$ cat src/rtl/interrupt_sequencer.sv
// Priority-nested interrupt sequencer: synchronises/edge-detects request lines, arbitrates by
// fixed priority (highest index wins) and keeps an {id, return-pc} stack for nested handlers.
module interrupt_sequencer #(
    parameter int               WIDTH      = 32,
    parameter int               NUM_SRC    = 3,
    parameter logic [WIDTH-1:0] VEC_BASE   = 32'h0000_0100,
    parameter logic [WIDTH-1:0] VEC_STRIDE = 32'h0000_0010,
    localparam int              ID_W       = (NUM_SRC > 1) ? $clog2(NUM_SRC) : 1,
    localparam int              DEPTH_W    = $clog2(NUM_SRC + 1)
) (
    input  logic               clk,
    input  logic               rst,
    input  logic [NUM_SRC-1:0] src_in,
    input  logic [NUM_SRC-1:0] src_en,
    input  logic               halt,
    input  logic               irq_take,
    input  logic [WIDTH-1:0]   ret_pc,
    input  logic               irq_ret,
    output logic               irq_req,
    output logic [ID_W-1:0]    irq_id,
    output logic [WIDTH-1:0]   irq_vec,
    output logic [WIDTH-1:0]   epc,
    output logic [NUM_SRC-1:0] pending,
    output logic [NUM_SRC-1:0] in_service,
    output logic [DEPTH_W-1:0] depth,
    output logic               stack_err
);

    logic [NUM_SRC-1:0] sync1_q, sync2_q, prev_q;
    logic [NUM_SRC-1:0] pending_q, pending_d;
    logic [NUM_SRC-1:0] in_service_q, in_service_d;
    logic [DEPTH_W-1:0] depth_q, depth_d;
    logic               stack_err_q, stack_err_d;
    logic [ID_W-1:0]    id_q [NUM_SRC];
    logic [ID_W-1:0]    id_d [NUM_SRC];
    logic [WIDTH-1:0]   pc_q [NUM_SRC];
    logic [WIDTH-1:0]   pc_d [NUM_SRC];

    logic [NUM_SRC-1:0] src_edge, cand;
    logic [ID_W-1:0]    top_id, win_id;
    logic               do_take, do_push, do_ret;

    assign src_edge = sync2_q & ~prev_q;

    // Top-of-stack lookup; entry depth-1 is the most recently pushed handler.
    always_comb begin
        top_id = '0;
        epc    = '0;
        for (int i = 0; i < NUM_SRC; i++) begin
            if (depth_q == DEPTH_W'(i + 1)) begin
                top_id = id_q[i];
                epc    = pc_q[i];
            end
        end
    end

    always_comb begin
        cand   = '0;
        win_id = '0;
        for (int i = 0; i < NUM_SRC; i++) begin
            cand[i] = pending_q[i] & src_en[i] & ((depth_q == '0) | (ID_W'(i) > top_id));
        end
        for (int i = 0; i < NUM_SRC; i++) begin
            if (cand[i]) win_id = ID_W'(i);
        end
        irq_req = (|cand) & ~halt;
        irq_id  = irq_req ? win_id : '0;
        irq_vec = irq_req ? (VEC_BASE + WIDTH'(win_id) * VEC_STRIDE) : '0;
    end

    assign do_ret  = irq_ret & (depth_q != '0);
    assign do_take = irq_take & irq_req & ~irq_ret;
    assign do_push = do_take & (depth_q != DEPTH_W'(NUM_SRC));

    always_comb begin
        pending_d    = pending_q;
        in_service_d = in_service_q;
        depth_d      = depth_q;
        id_d         = id_q;
        pc_d         = pc_q;
        stack_err_d  = stack_err_q
                     | (irq_ret & (depth_q == '0))
                     | (irq_take & irq_ret)
                     | (do_take & ~do_push);
        for (int i = 0; i < NUM_SRC; i++) begin
            if (do_push && (win_id == ID_W'(i))) begin
                pending_d[i]    = 1'b0;
                in_service_d[i] = 1'b1;
            end
            if (do_push && (depth_q == DEPTH_W'(i))) begin
                id_d[i] = win_id;
                pc_d[i] = ret_pc;
            end
            if (do_ret && (top_id == ID_W'(i))) in_service_d[i] = 1'b0;
        end
        // A fresh edge in the same cycle as the take must not be lost.
        pending_d = pending_d | src_edge;
        if (do_push)     depth_d = depth_q + DEPTH_W'(1);
        else if (do_ret) depth_d = depth_q - DEPTH_W'(1);
    end

    always_ff @(posedge clk or posedge rst) begin
        if (rst) begin
            sync1_q      <= '0;
            sync2_q      <= '0;
            prev_q       <= '0;
            pending_q    <= '0;
            in_service_q <= '0;
            depth_q      <= '0;
            stack_err_q  <= 1'b0;
            for (int i = 0; i < NUM_SRC; i++) begin
                id_q[i] <= '0;
                pc_q[i] <= '0;
            end
        end else begin
            sync1_q      <= src_in;
            sync2_q      <= sync1_q;
            prev_q       <= sync2_q;
            pending_q    <= pending_d;
            in_service_q <= in_service_d;
            depth_q      <= depth_d;
            stack_err_q  <= stack_err_d;
            id_q         <= id_d;
            pc_q         <= pc_d;
        end
    end

    assign pending    = pending_q;
    assign in_service = in_service_q;
    assign depth      = depth_q;
    assign stack_err  = stack_err_q;

endmodule

$ cat config.mk
export PLATFORM = asap7
export DESIGN_NAME = interrupt_sequencer
export DESIGN_NICKNAME = d
export VERILOG_FILES = /design/src/rtl/interrupt_sequencer.sv
export SDC_FILE = /design/constraint.sdc
export NUM_CORES = 1
export LEC_CHECK = 0
export BUFFER_PORTS_ARGS = -buffer_cell BUFx2_ASAP7_75t_R
export CORE_UTILIZATION = 40
export CORNER = WC
export CTS_BUF_LIST = BUFx4_ASAP7_75t_R BUFx8_ASAP7_75t_R BUFx16f_ASAP7_75t_R
export CTS_CLUSTER_SIZE = 28
export DETAILED_ROUTE_END_ITERATION = 7
export GPL_TIMING_DRIVEN = 0
export PLACE_DENSITY = 0.57
export SETUP_SLACK_MARGIN = 10.0
export SKIP_LAST_GASP = 1
export SYNTH_ARGS = -nofsm -noshare
export SYNTH_HDL_FRONTEND = slang
export SYNTH_SLANG_ARGS = --single-unit
$ cat constraint.sdc
# times in ps, capacitances in fF
create_clock -name clk -period 800 [get_ports clk]
set_clock_uncertainty 20 [all_clocks]
set_input_delay 80 -clock clk [delete_from_list [all_inputs] [get_ports clk]]
set_output_delay 80 -clock clk [all_outputs]
set_load 2 [all_outputs]
-- Yosys cells after proc, flatten, opt, wreduce, memory -nomap -nowiden
Index checks and enable logic that the tools add are counted.
- output and inout port bits: 76
- flip-flop bits (word level): 120
- word-level logic and storage cells: 92
- input bits: 43
- add/sub/neg operators: 3
- bitwise logic cells: 25
- reduce and logical (&&, ||, !) cells: 18
- muxes and demuxes: 21
- order comparisons: 2
- equality and inequality tests: 8
- operators by type and width (operator ; number):
    $mux W32 ; 3
    $and A1 B1 Y1 ; 14
    $mux W2 ; 7
    $add A9 B6 Y10 const A ; 1
    $mux W1 ; 10
    $mux W10 ; 1
    $reduce_bool A2 Y1 ; 5
    $logic_and A1 B1 Y1 ; 9
    $eq A2 B2 Y1 const B ; 4
    $eq A2 B1 Y1 const B ; 3
    $logic_not A2 Y1 ; 3
    $or A1 B1 Y1 ; 5
    $and A3 B3 Y3 ; 1
    $not A1 Y1 ; 3
    $not A3 Y3 ; 1
    $or A3 B3 Y3 ; 1
    $reduce_or A3 Y1 ; 1
    $add A2 B1 Y2 const B ; 1
    $gt A1 B2 Y1 const A ; 1
    $gt A2 B2 Y1 const A ; 1
    $ne A2 B2 Y1 const B ; 1
    $sub A2 B1 Y2 const B ; 1

-- Longest topological paths before layout
Gate-level depths: netlist of run 1.
- depth in word-level cells: 15
- mapped depth: 9

-- Worst setup path after synthesis of run 1
No wires, ideal clock.
- path type: reg2out
- start: register depth_q[1], in the netlist depth[1]
- end: output port irq_vec[4]
- buffers on the path: 2
- data required time: 700.0 ps
- setup slack: 294.5 ps
- data arrival time: 405.5 ps
- cell stages (with the launch flop): 8
- cells stage by stage: DFFASRHQNx1 > INVx2 > BUFx6f > OA211x2 > OR2x2 > OR3x1 > NOR2x1 > BUFx2
- cells in the longest elaborated chain, start to end: 11
- RTL lines (item ; line ; text):
    start, declared ; 32 ; logic [DEPTH_W-1:0] depth_q, depth_d;
    start signal, assigned ; 121 ; depth_q <= depth_d;
    $eq A2 B1 Y1 ; 50 ; if (depth_q == DEPTH_W'(i + 1)) begin
    $mux W2 (3 in a row) ; 50 ;
    $gt A1 B2 Y1 ; 61 ; cand[i] = pending_q[i] & src_en[i] & ((depth_q == '0) | (ID_W'(i) > top_id));
    $or A1 B1 Y1 ; 61 ;
    $and A1 B1 Y1 ; 61 ;
    $mux W1 ; 64 ; if (cand[i]) win_id = ID_W'(i);
    $mux W2 ; 64 ;
    $add A9 B6 Y10 ; 68 ; irq_vec = irq_req ? (VEC_BASE + WIDTH'(win_id) * VEC_STRIDE) : '0;
    $mux W10 (*) ; 68 ;
    end, declared ; 21 ; output logic [WIDTH-1:0] irq_vec,
Mark *: on every way between the ends. The rest lies on a longest branch, timed or not.

-- Worst setup path after layout of run 1
- start: register depth_q[1], in the netlist depth[1]
- end: output port irq_vec[8]
Same word-level chain as after synthesis.

==> flow_metrics.py, run 1 <==
metrics = {
    "logic_synthesis": {
        "synth_xor_area_share_pct": 0,
        "yosys-top-cells-area": "DFFASRHQNx1, OA21x2, AO21x1",
        "synth_compound_area_share_pct": 29.1,
        "syn_inst": 711,
        "synth.avg_cell_area_um2": 0.134,
        "synth_simple_gate_area_share_pct": 9.78,
        "synth-seq-area-share_pct": 47.7,
        "synth_top_area_share_pct": 47.7,
        "ys_ff_latch": 120,
        "synth.largest_area_cell": "DFFASRHQNx1",
        "synth_area_um2": 95.3,
        "synthDistinctLibCells": 34,
        "yosys.area_share.adder_pct": 0,
        "synth_comb_area_leader": "compound AO/OA/AOI/OAI gates",
        "yosysWarnings": 1,
    },
    "grt": {
        "track_usage_pct": 9.79,
        "grt_pass1_wl_um": 3730,
        "grt_start_max_net_pins": 38,
        "grt_overflow": 0,
        "grt_pass1_vias": 7344,
    },
    "layout": {
        "syn_to_final_growth_pct": 36.6,
        "drive_gt1_share_pct": 45.4,
        "antennaDiodeCount": 0,
        "fin_util_pct": 55.9,
        "n_fill_cell": 1387,
        "final_cells": 1248,
        "multi_input_area_um2": 37.0,
        "seqCellArea_um2": 45.5,
        "fin_nets": 1166,
    },
    "detailed_routing": {
        "vias": 7645,
        "ant_nets": 0,
        "m3_length_um": 1190,
        "drc": 0,
        "wl_um": 2390,
        "wl_m4_um": 199,
        "drt-m2-wl_um": 933,
        "avgRoutedWirePerCell_um": 1.92,
        "first_pass_iters": 4,
        "first_iter_violations": 121,
        "via_per_inst": 6.13,
    },
    "sta": {
        "setup_viol": 0,
        "rsz0062_at_grt": "no",
        "finalCriticalPeriod_ps": 725,
        "fmax_mhz": 1380,
        "worst_pin_slew_ps": 160,
        "relSlewSlack_pct": 50.1,
        "slew_violations": 0,
        "period_share_pct": 90.7,
        "hold_viol": 0,
    },
    "critical_path": {
        "crit_path_max_fanout": 11,
        "slowest_delay_ps": 124,
        "crit_top_cell": "BUFx6f",
        "arrival_ps": 625,
        "cpMaxStageDelayCell": "DFFASRHQNx1",
        "cp_cell_sequence": "INVx2, BUFx6f, OA211x2, NOR2x2, AO31x2, BUFx6f, BUFx6f, BUFx2, BUFx2",
        "end_kind": "output port",
        "critPathLaunchType": "register",
        "required_ps": 700,
        "path_class": "reg2out",
    },
    "power": {
        "p_seq_share_pct": 31.6,
        "p_leak_nw": 1380,
        "power.internal_mw": 0.539,
        "switching_share_pct": 30.7,
        "p_clk_share_pct": 24.9,
        "comb_power_share_pct": 43.5,
        "vdd_ir_drop_max_mv": 2.17,
        "power_density_nw_per_um2": 5980,
        "p_switching_mw": 0.239,
    },
    "floorplanning": {
        "core_um2": 233,
        "dieWidth_um": 17.4,
        "rows": 56,
        "io_pins": 119,
        "dieArea_um2": 304,
        "die_y_um": 17.4,
        "initial_core_util_pct": 40.9,
    },
    "cts": {
        "cts_resized": 0,
        "ctsHoldBuffers": 154,
        "cts_buffers": 17,
        "clk_latency_ps": 159,
        "clock_path_buffers": 2,
        "numClockSinks": 120,
        "cts_post_setup_buffers_inserted": 0,
        "cts_tree": "done",
        "cts_htree_levels": 4,
        "cts_root_buf": "BUFx4",
        "clkSlewWorstSetupHoldPaths_ps": 22,
    },
    "placed_design": {
        "globalplace.congestion": 0.539,
        "dp_hpwl_um": 1600,
        "port-buffer-count": 88,
        "placedCellCount": 1061,
    },
    "flow_run": {
        "cap_violations": 0,
    },
    "outcome": {
        "status": "complete, no violations",
    },
    "min_path": {
        "hold_path_class": "in2reg",
    },
}
[final timing paths]
kind | from | end | slack, ps | cells after the start
max | depth[1]$_DFFE_PP0P_ | irq_vec[8] | 75 | 9
min | src_in[2] | sync1_q[2]$_DFF_PP0_ | 6 | 5
max reg2reg | depth[1]$_DFFE_PP0P_ | pc_q[20]$_DFFE_PP0P_ | 240 | 10
min reg2reg | sync2_q[0]$_DFF_PP0_ | prev_q[0]$_DFF_PP0_ | 45 | 1
max in group asynchronous | rst | pc_q[32]$_DFFE_PP0P_ | 647 | 6
min in group asynchronous | rst | pc_q[16]$_DFFE_PP0P_ | 25 | 6
[sequential cells by signal, summed over array words and instances, names as in the netlist]
signal / cells
sync1_q: 3
prev_q: 3
pending: 3
stack_err: 1
pc_q: 96
id_q: 6
in_service: 3
depth: 2
sync2_q: 3
[layer usage]
| layer | share of wire [%] | GRT usage [%] | vias up |
|---|---|---|---|
| M4 | 8.3 | 2.57 | 76 |
| M3 | 50 | 20.2 | 394 |
| M6 | 0 | 0 | 0 |
| M7 | 0 | 0 | - |
| M2 | 39 | 22.4 | 4211 |
| M1 | - | - | 2964 |
| M5 | 2.7 | 2.57 | 0 |
[logic make-up (layout without fill, tap and decap cells)]
family | Yosys count | after routing
AOI/OAI and AO/OA | 283 | 283
other | 2 | 149
DFF | 120 | 120
buffers and inverters | 204 | 482
and+or+nand+nor | 102 | 102
[power by group through the flow]
stage / Clock, mW / Combinational [mW] / Sequential [mW]
after floorplan: 0 / 0.261 / 0.247
after global placement: 0 / 0.309 / 0.250
after detailed placement: 0 / 0.311 / 0.249
after CTS: 0.195 / 0.338 / 0.246
after global routing: 0.201 / 0.357 / 0.249
final: 0.194 / 0.339 / 0.246
[cells in the final DEF (no fill, tap or decap), types with 3 or more instances in the layout]
cell	netlist	layout
AND2x2	7	7
AND3x1	42	42
AO21x1	135	135
AOI21x1	6	6
BUFx16f	0	19
BUFx2	64	307
BUFx3	8	8
BUFx6f	12	12
DFFASRHQNx1	120	120
INVx1	116	115
INVx2	2	7
INVx3	0	4
INVx4	0	3
NAND2x1	37	37
NAND2x2	3	3
NOR2x1	3	3
OA211x2	3	3
OA21x2	129	129
TIEHIx1	1	120
TIELOx1	1	29
[metrics by stage]
stage	instance area (µm²)	worst slack [ps]	power, mW	hold WS, ps	setup TNS, ps
floorplan	102	132	0.508	41.1	0
global placement	111	-80.3	0.559	47.3	-9157
detailed placement	112	241	0.560	48.3	0
CTS	130	71.0	0.780	1.64	0
global route	130	53.1	0.807	0.650	0
finish	130	74.6	0.779	6.23	0
[worst max-delay path: cells and delay by family, from the launching register on]
kind | cells | cell delay, ps
compound gates | 2 | 112
buf+inv | 6 | 200
flops | 1 | 124
simple gates | 1 | 25
[synth_stat cells]
master	number
AO211x2	1
AOI22x1	1
AND3x1	42
OA211x2	3
DFFASRHQNx1	120
OA21x2	129
OR4x1	1
OAI21x1	2
OR3x1	2
OR2x2	2
NAND2x2	3
BUFx2	64
NOR2x1	3
INVx1	116
INVx2	2
AND5x1	2
TIEHIx1	1
AND4x1	1
AO32x1	1
AO22x2	1
TIELOx1	1
NOR2x2	1
AOI221x1	1
AOI21x1	6
AO31x2	2
BUFx12f	1
AO21x1	135
BUFx3	8
BUFx6f	12
AND2x2	7
BUFx4f	1
NAND3x1	1
NAND2x1	37
AO22x1	1
[area by class of cell]
type | instances | share of cell area [%]
Buffer | 86 | 5.76
Clock buffer | 19 | 4.23
Clock inverter | 13 | 0.739
Inverter | 118 | 4.02
Multi-Input combinational cell | 385 | 28.4
Sequential cell | 120 | 34.9
Tap cell | 112 | 2.51
Tie cell | 149 | 5.01
Timing Repair Buffer | 246 | 14.3
(Power assumes the default switching activity.)
==> inputs of run 2 (changes only) <==
ABC_AREA = 1   (was not set)
==> run 2 against run 1 <==
  * Clock power rose by 3%
  * Critical path depth did not move
  * Worst hold slack better by 2.5 ps
  * First-iteration DRC count fell by 9.9%
  * Fmax fell by 3.3%
  * Power is 2.4% lower
  * Cell count increased by 1.8%
  * Sequential power up 2%
  * Clock-buffer cell count is 4 higher
  * Largest cell class unchanged
==> flow_metrics.py, run 2 <==
metrics = {
    "layout": {
        "drive_gt1_share_pct": 33.9,
        "final_cell_mix": "BUFx2, NAND2x1, DFFASRHQNx1, TIEHIx1, AO21x1",
        "antennaDiodeCount": 0,
        "design_area_um2": 136,
        "fin_nets": 1185,
        "final_common_cell": "BUFx2",
        "final_cells": 1270,
        "largest_reg_flops": 96,
        "reg_top3": "pc_q (96), id_q (6)",
        "fin_util_pct": 54.7,
        "registers.top_by_ff_count": "pc_q",
        "syn_to_final_growth_pct": 34.7,
    },
    "placed_design": {
        "dp_hpwl_um": 1520,
        "place_area_um2": 118,
        "globalplace.congestion": 0.538,
        "placedCellCount": 1089,
        "port-buffer-count": 89,
    },
    "critical_path": {
        "arrival_ps": 650,
        "end_kind": "output port",
        "required_ps": 700,
        "r2r_setup_slack_ps": 154,
        "path_class": "reg2out",
        "critPathLaunchType": "register",
        "crit_path_max_fanout": 10,
    },
    "logic_synthesis": {
        "yosysWarnings": 1,
        "async_reset_ff_share_pct": 100,
        "synthDistinctLibCells": 24,
        "syn_inst": 734,
        "ys_ff_latch": 120,
        "yosys-top-cells-area": "DFFASRHQNx1, NAND2x1, AO21x1",
        "synth_most_common_cell": "NAND2x1",
        "synthTopCellsByCount": "NAND2x1, DFFASRHQNx1, AO21x1",
        "synth_ff_type": "DFFASRHQNx1",
        "synth-seq-area-share_pct": 45.2,
        "synth.largest_area_cell": "DFFASRHQNx1",
        "synth_top_area_share_pct": 45.2,
        "synth_area_um2": 101,
        "synth.avg_cell_area_um2": 0.137,
    },
    "cts": {
        "cts_tree": "done",
        "cts_htree_levels": 4,
        "cts_buffers": 17,
        "numClockSinks": 120,
        "cts_root_buf": "BUFx4",
        "clock_path_buffers": 2,
        "clkSlewWorstSetupHoldPaths_ps": 21,
        "clk_latency_ps": 157,
        "cts_resized": 0,
    },
    "sta": {
        "hold_viol": 0,
        "worst_pin_slew_ps": 156,
        "relSlewSlack_pct": 51.3,
        "slew_violations": 0,
        "fin_hold_ws_ps": 8.77,
        "finalSetupTns_ps": 0,
        "setup_viol": 0,
        "period_share_pct": 93.8,
        "finalCriticalPeriod_ps": 750,
        "fmax_mhz": 1330,
        "rsz0062_at_grt": "no",
    },
    "detailed_routing": {
        "drc": 0,
        "first_pass_iters": 4,
        "avgRoutedWirePerCell_um": 1.80,
        "vias": 7532,
        "first_iter_violations": 109,
        "via_per_inst": 5.93,
        "wl_um": 2290,
        "ant_nets": 0,
    },
    "power": {
        "p_leak_nw": 1420,
        "vdd_ir_drop_max_mv": 2.05,
        "power_density_nw_per_um2": 5600,
    },
    "floorplanning": {
        "core_um2": 248,
        "dieWidth_um": 17.9,
        "rows": 58,
        "dieArea_um2": 319,
        "initial_core_util_pct": 40.6,
        "io_pins": 119,
        "die_y_um": 17.9,
    },
    "grt": {
        "grt_start_max_net_pins": 39,
        "grt_pass1_wl_um": 3570,
        "grt_pass1_vias": 7082,
        "grt_overflow": 0,
        "track_usage_pct": 8.84,
    },
    "min_path": {
        "hold_path_class": "in2reg",
    },
    "flow_run": {
        "cap_violations": 0,
    },
    "outcome": {
        "status": "complete, no violations",
    },
}
## run 2: path summary, 6_finish.rpt
| path | end | from | cells after the start |
|---|---|---|---|
| worst min-delay path | in_service[2]$_DFFE_PP0P_ | irq_ret | 5 |
| min in group asynchronous | pc_q[51]$_DFFE_PP0P_ | rst | 6 |
| worst max register to register | pc_q[7]$_DFFE_PP0P_ | depth[0]$_DFFE_PP0P_ | 11 |
| worst max-delay path | irq_vec[4] | depth[0]$_DFFE_PP0P_ | 9 |
| worst min register to register | sync2_q[0]$_DFF_PP0_ | sync1_q[0]$_DFF_PP0_ | 1 |
| max in group asynchronous | pc_q[76]$_DFFE_PP0P_ | rst | 7 |
## run 2: layout make-up
| cell class | instances | area, µm² |
|---|---|---|
| fill | 1505 | 112 |
| inverter | 102 | 4.64 |
| multi-input combinational | 436 | 43.7 |
| tap | 116 | 3.38 |
| timing repair buffer | 242 | 18.4 |
| sequential | 120 | 45.5 |
| buffer | 74 | 6.75 |
| clock buffer | 23 | 6.14 |
| clock inverter | 8 | 0.554 |
| tie | 149 | 6.52 |
## run 2: cell families after synthesis
| group | share of synthesized area, % |
|---|---|
| buffers and inverters | 11.3 |
| AND/OR/NAND/NOR | 28.1 |
| AO/OA/AOI/OAI | 15.3 |
| flip-flops | 45.2 |
| other | 0.0869 |
## run 2: repair_timing
item | in CTS | in global routing
endpoints found under the setup margin | 0 | 0
setup buffers | 0 | 0
endpoints found under the hold margin | 187 | 1
hold buffers | 149 | 1
## run 2: power breakdown
group	switching (mW)	internal [mW]	total, mW	leakage [nW]
sequential	0.0334	0.218	0.252	311
combinational	0.169	0.139	0.309	966
clock	0.0652	0.134	0.199	139
total	0.267	0.491	0.760	1420
## run 2: metrics by stage
stage / total power [mW] / setup WS [ps]
after floorplan: 0.486 / 132
after CTS: 0.765 / 48.5
after detailed placement: 0.554 / 166
after global placement: 0.554 / -91.7
after global routing: 0.790 / 26.0
final: 0.760 / 49.9
## run 2: worst max-delay path, cell delays in order (launching register included)
cell and delay, ps:
DFFASRHQNx1 103, BUFx12f 43, NOR2x2 41, NAND2x1 34
NAND3x1 53, NOR2x1 70, INVx1 41, AND3x1 47
BUFx2 29, BUFx2 29
## run 2: per-layer routing
layer	vias to the layer above	GRT usage (%)	routed length, µm	share of wire [%]
M1	2939	-	-	-
M2	4162	21.0	937	41
M3	342	17.8	1130	49
M4	89	2.12	156	6.8
M5	0	2.39	64	2.8
M6	0	0	0	0
M7	-	0	0	0
==> inputs of run 3 (changes only) <==
RECOVER_POWER = 25   (was not set)
==> run 3 against run 2 <==
  * Cell count stayed put
  * Critical path depth stayed put
  * Non-clock buffer count stayed put
  * Flip-flop and latch count stayed put
  * Worst hold slack worse by 0.85 ps
  * Power is 0.10% lower
  * Largest cell class unchanged
==> flow_metrics.py, run 3 (synthesis results as in run 2) <==
metrics = {
    "sta": {
        "fmax_mhz": 1340,
        "finalCriticalPeriod_ps": 749,
        "worst_pin_slew_ps": 263,
        "rsz0062_at_grt": "no",
        "setup_ws_ps": 50.9,
        "setup_viol": 0,
        "hold_viol": 0,
        "finalSetupTns_ps": 0,
        "fin_hold_ws_ps": 7.91,
        "relSlewSlack_pct": 17.7,
        "slew_violations": 0,
        "period_share_pct": 93.6,
    },
    "cts": {
        "clock_path_buffers": 2,
        "cts_resized": 0,
        "cts_htree_levels": 4,
        "cts_buffers": 17,
        "numClockSinks": 120,
        "cts_post_setup_buffers_inserted": 0,
        "clkSlewWorstSetupHoldPaths_ps": 21,
        "cts_root_buf": "BUFx4",
        "clk_latency_ps": 157,
        "cts_tree": "done",
    },
    "detailed_routing": {
        "ant_nets": 0,
        "first_iter_violations": 123,
        "wl_um": 2290,
        "drc": 0,
        "avgRoutedWirePerCell_um": 1.80,
        "via_per_inst": 5.93,
        "first_pass_iters": 3,
        "vias": 7533,
    },
    "layout": {
        "registers.top_by_ff_count": "pc_q",
        "final_common_cell": "BUFx2",
        "fin_nets": 1185,
        "reg_top3": "pc_q (96), id_q (6)",
        "final_cells": 1270,
        "largest_reg_flops": 96,
        "design_area_um2": 135,
        "fin_util_pct": 54.5,
        "drive_gt1_share_pct": 33.8,
        "antennaDiodeCount": 0,
        "syn_to_final_growth_pct": 34.2,
        "final_cell_mix": "BUFx2, NAND2x1, DFFASRHQNx1, TIEHIx1, AO21x1",
    },
    "floorplanning": {
        "die_y_um": 17.9,
        "initial_core_util_pct": 40.6,
        "core_um2": 248,
        "io_pins": 119,
        "dieWidth_um": 17.9,
        "dieArea_um2": 319,
        "rows": 58,
    },
    "power": {
        "p_seq_share_pct": 33.2,
        "switching_share_pct": 35.2,
        "totalPowerFinal_mw": 0.759,
        "power.internal_mw": 0.491,
        "p_switching_mw": 0.267,
        "power_density_nw_per_um2": 5620,
        "p_clk_share_pct": 26.3,
        "p_leak_nw": 1400,
        "vdd_ir_drop_max_mv": 2.05,
        "comb_power_share_pct": 40.5,
    },
    "critical_path": {
        "slowest_delay_ps": 103,
        "path_delay_family": "simple AND/OR/NAND/NOR gates",
        "path_class": "reg2out",
        "cp_cell_sequence": "BUFx12f, NOR2x2, NAND2x1, NAND3x1, NOR2x1, INVx1, AND3x1, BUFx2, BUFx2",
        "crit_path_max_fanout": 10,
        "crit_top_cell": "BUFx2",
        "arrival_ps": 649,
        "end_kind": "output port",
        "critPathLaunchType": "register",
        "required_ps": 700,
        "cpMaxStageDelayCell": "DFFASRHQNx1",
        "timing.critical_path.buf_inv": 4,
    },
    "placed_design": {
        "port-buffer-count": 89,
        "dp_hpwl_um": 1520,
        "placedCellCount": 1089,
        "globalplace.congestion": 0.538,
        "place_area_um2": 118,
        "pre_cts_ws_ps": 166,
    },
    "outcome": {
        "status": "complete, no violations",
    },
    "min_path": {
        "hold_path_class": "in2reg",
    },
    "flow_run": {
        "cap_violations": 0,
    },
    "grt": {
        "grt_pass1_wl_um": 3570,
        "track_usage_pct": 8.84,
        "grt_overflow": 0,
        "grt_start_max_net_pins": 39,
        "grt_pass1_vias": 7082,
    },
}
## run 3: cell type report
class | instances | area (µm²)
multi-input cells | 436 | 43.7
clock buffers | 23 | 6.14
tie cells | 149 | 6.52
flip-flops and latches | 120 | 45.5
fillers | 1507 | 113
repair buffers | 242 | 17.9
well taps | 116 | 3.38
plain buffers | 74 | 6.75
clock inverters | 8 | 0.554
inverters | 102 | 4.59
## run 3: metal layers
metal  up-vias  global-route usage, %  wire (µm)
M7           -                      0          0
M5           0                   2.39         65
M2        4141                   21.0        934
M4          89                   2.12        160
M1        2939                      -          -
M3         364                   17.8       1130
M6           0                      0          0
## run 3: final timing paths
check,from,to,slack (ps),depth (start not counted)
worst max-delay path,depth[0]$_DFFE_PP0P_,irq_vec[4],51,9
worst min-delay path,src_in[1],sync1_q[1]$_DFF_PP0_,8,5
max in group asynchronous,rst,pc_q[76]$_DFFE_PP0P_,523,7
min in group asynchronous,rst,pc_q[86]$_DFFE_PP0P_,49,6
worst min register to register,sync1_q[0]$_DFF_PP0_,sync2_q[0]$_DFF_PP0_,39,1
worst max register to register,depth[0]$_DFFE_PP0P_,pc_q[7]$_DFFE_PP0P_,154,11
## run 3: worst register-to-register path, stage delays in order, from the launching register on
cell and delay [ps]:
DFFASRHQNx1 103, BUFx12f 43, NOR2x2 42, NAND2x1 34, NAND3x1 53, NOR3x1 48, OAI21x1 29, NOR2x1 49
BUFx3 59, BUFx2 62, AO21x1 49, NAND2x1 17
## run 3: what timing repair did
action,in CTS,in global routing
hold endpoints to repair,187,1
hold buffers,149,1
setup endpoints to repair,0,0
## run 3: power groups by stage
| stage | combinational [mW] | sequential, mW | clock (mW) |
|---|---|---|---|
| after floorplan | 0.234 | 0.251 | 0 |
| after global placement | 0.297 | 0.256 | 0 |
| after detailed placement | 0.299 | 0.255 | 0 |
| after CTS | 0.311 | 0.252 | 0.202 |
| after global routing | 0.326 | 0.256 | 0.208 |
| final | 0.308 | 0.252 | 0.199 |
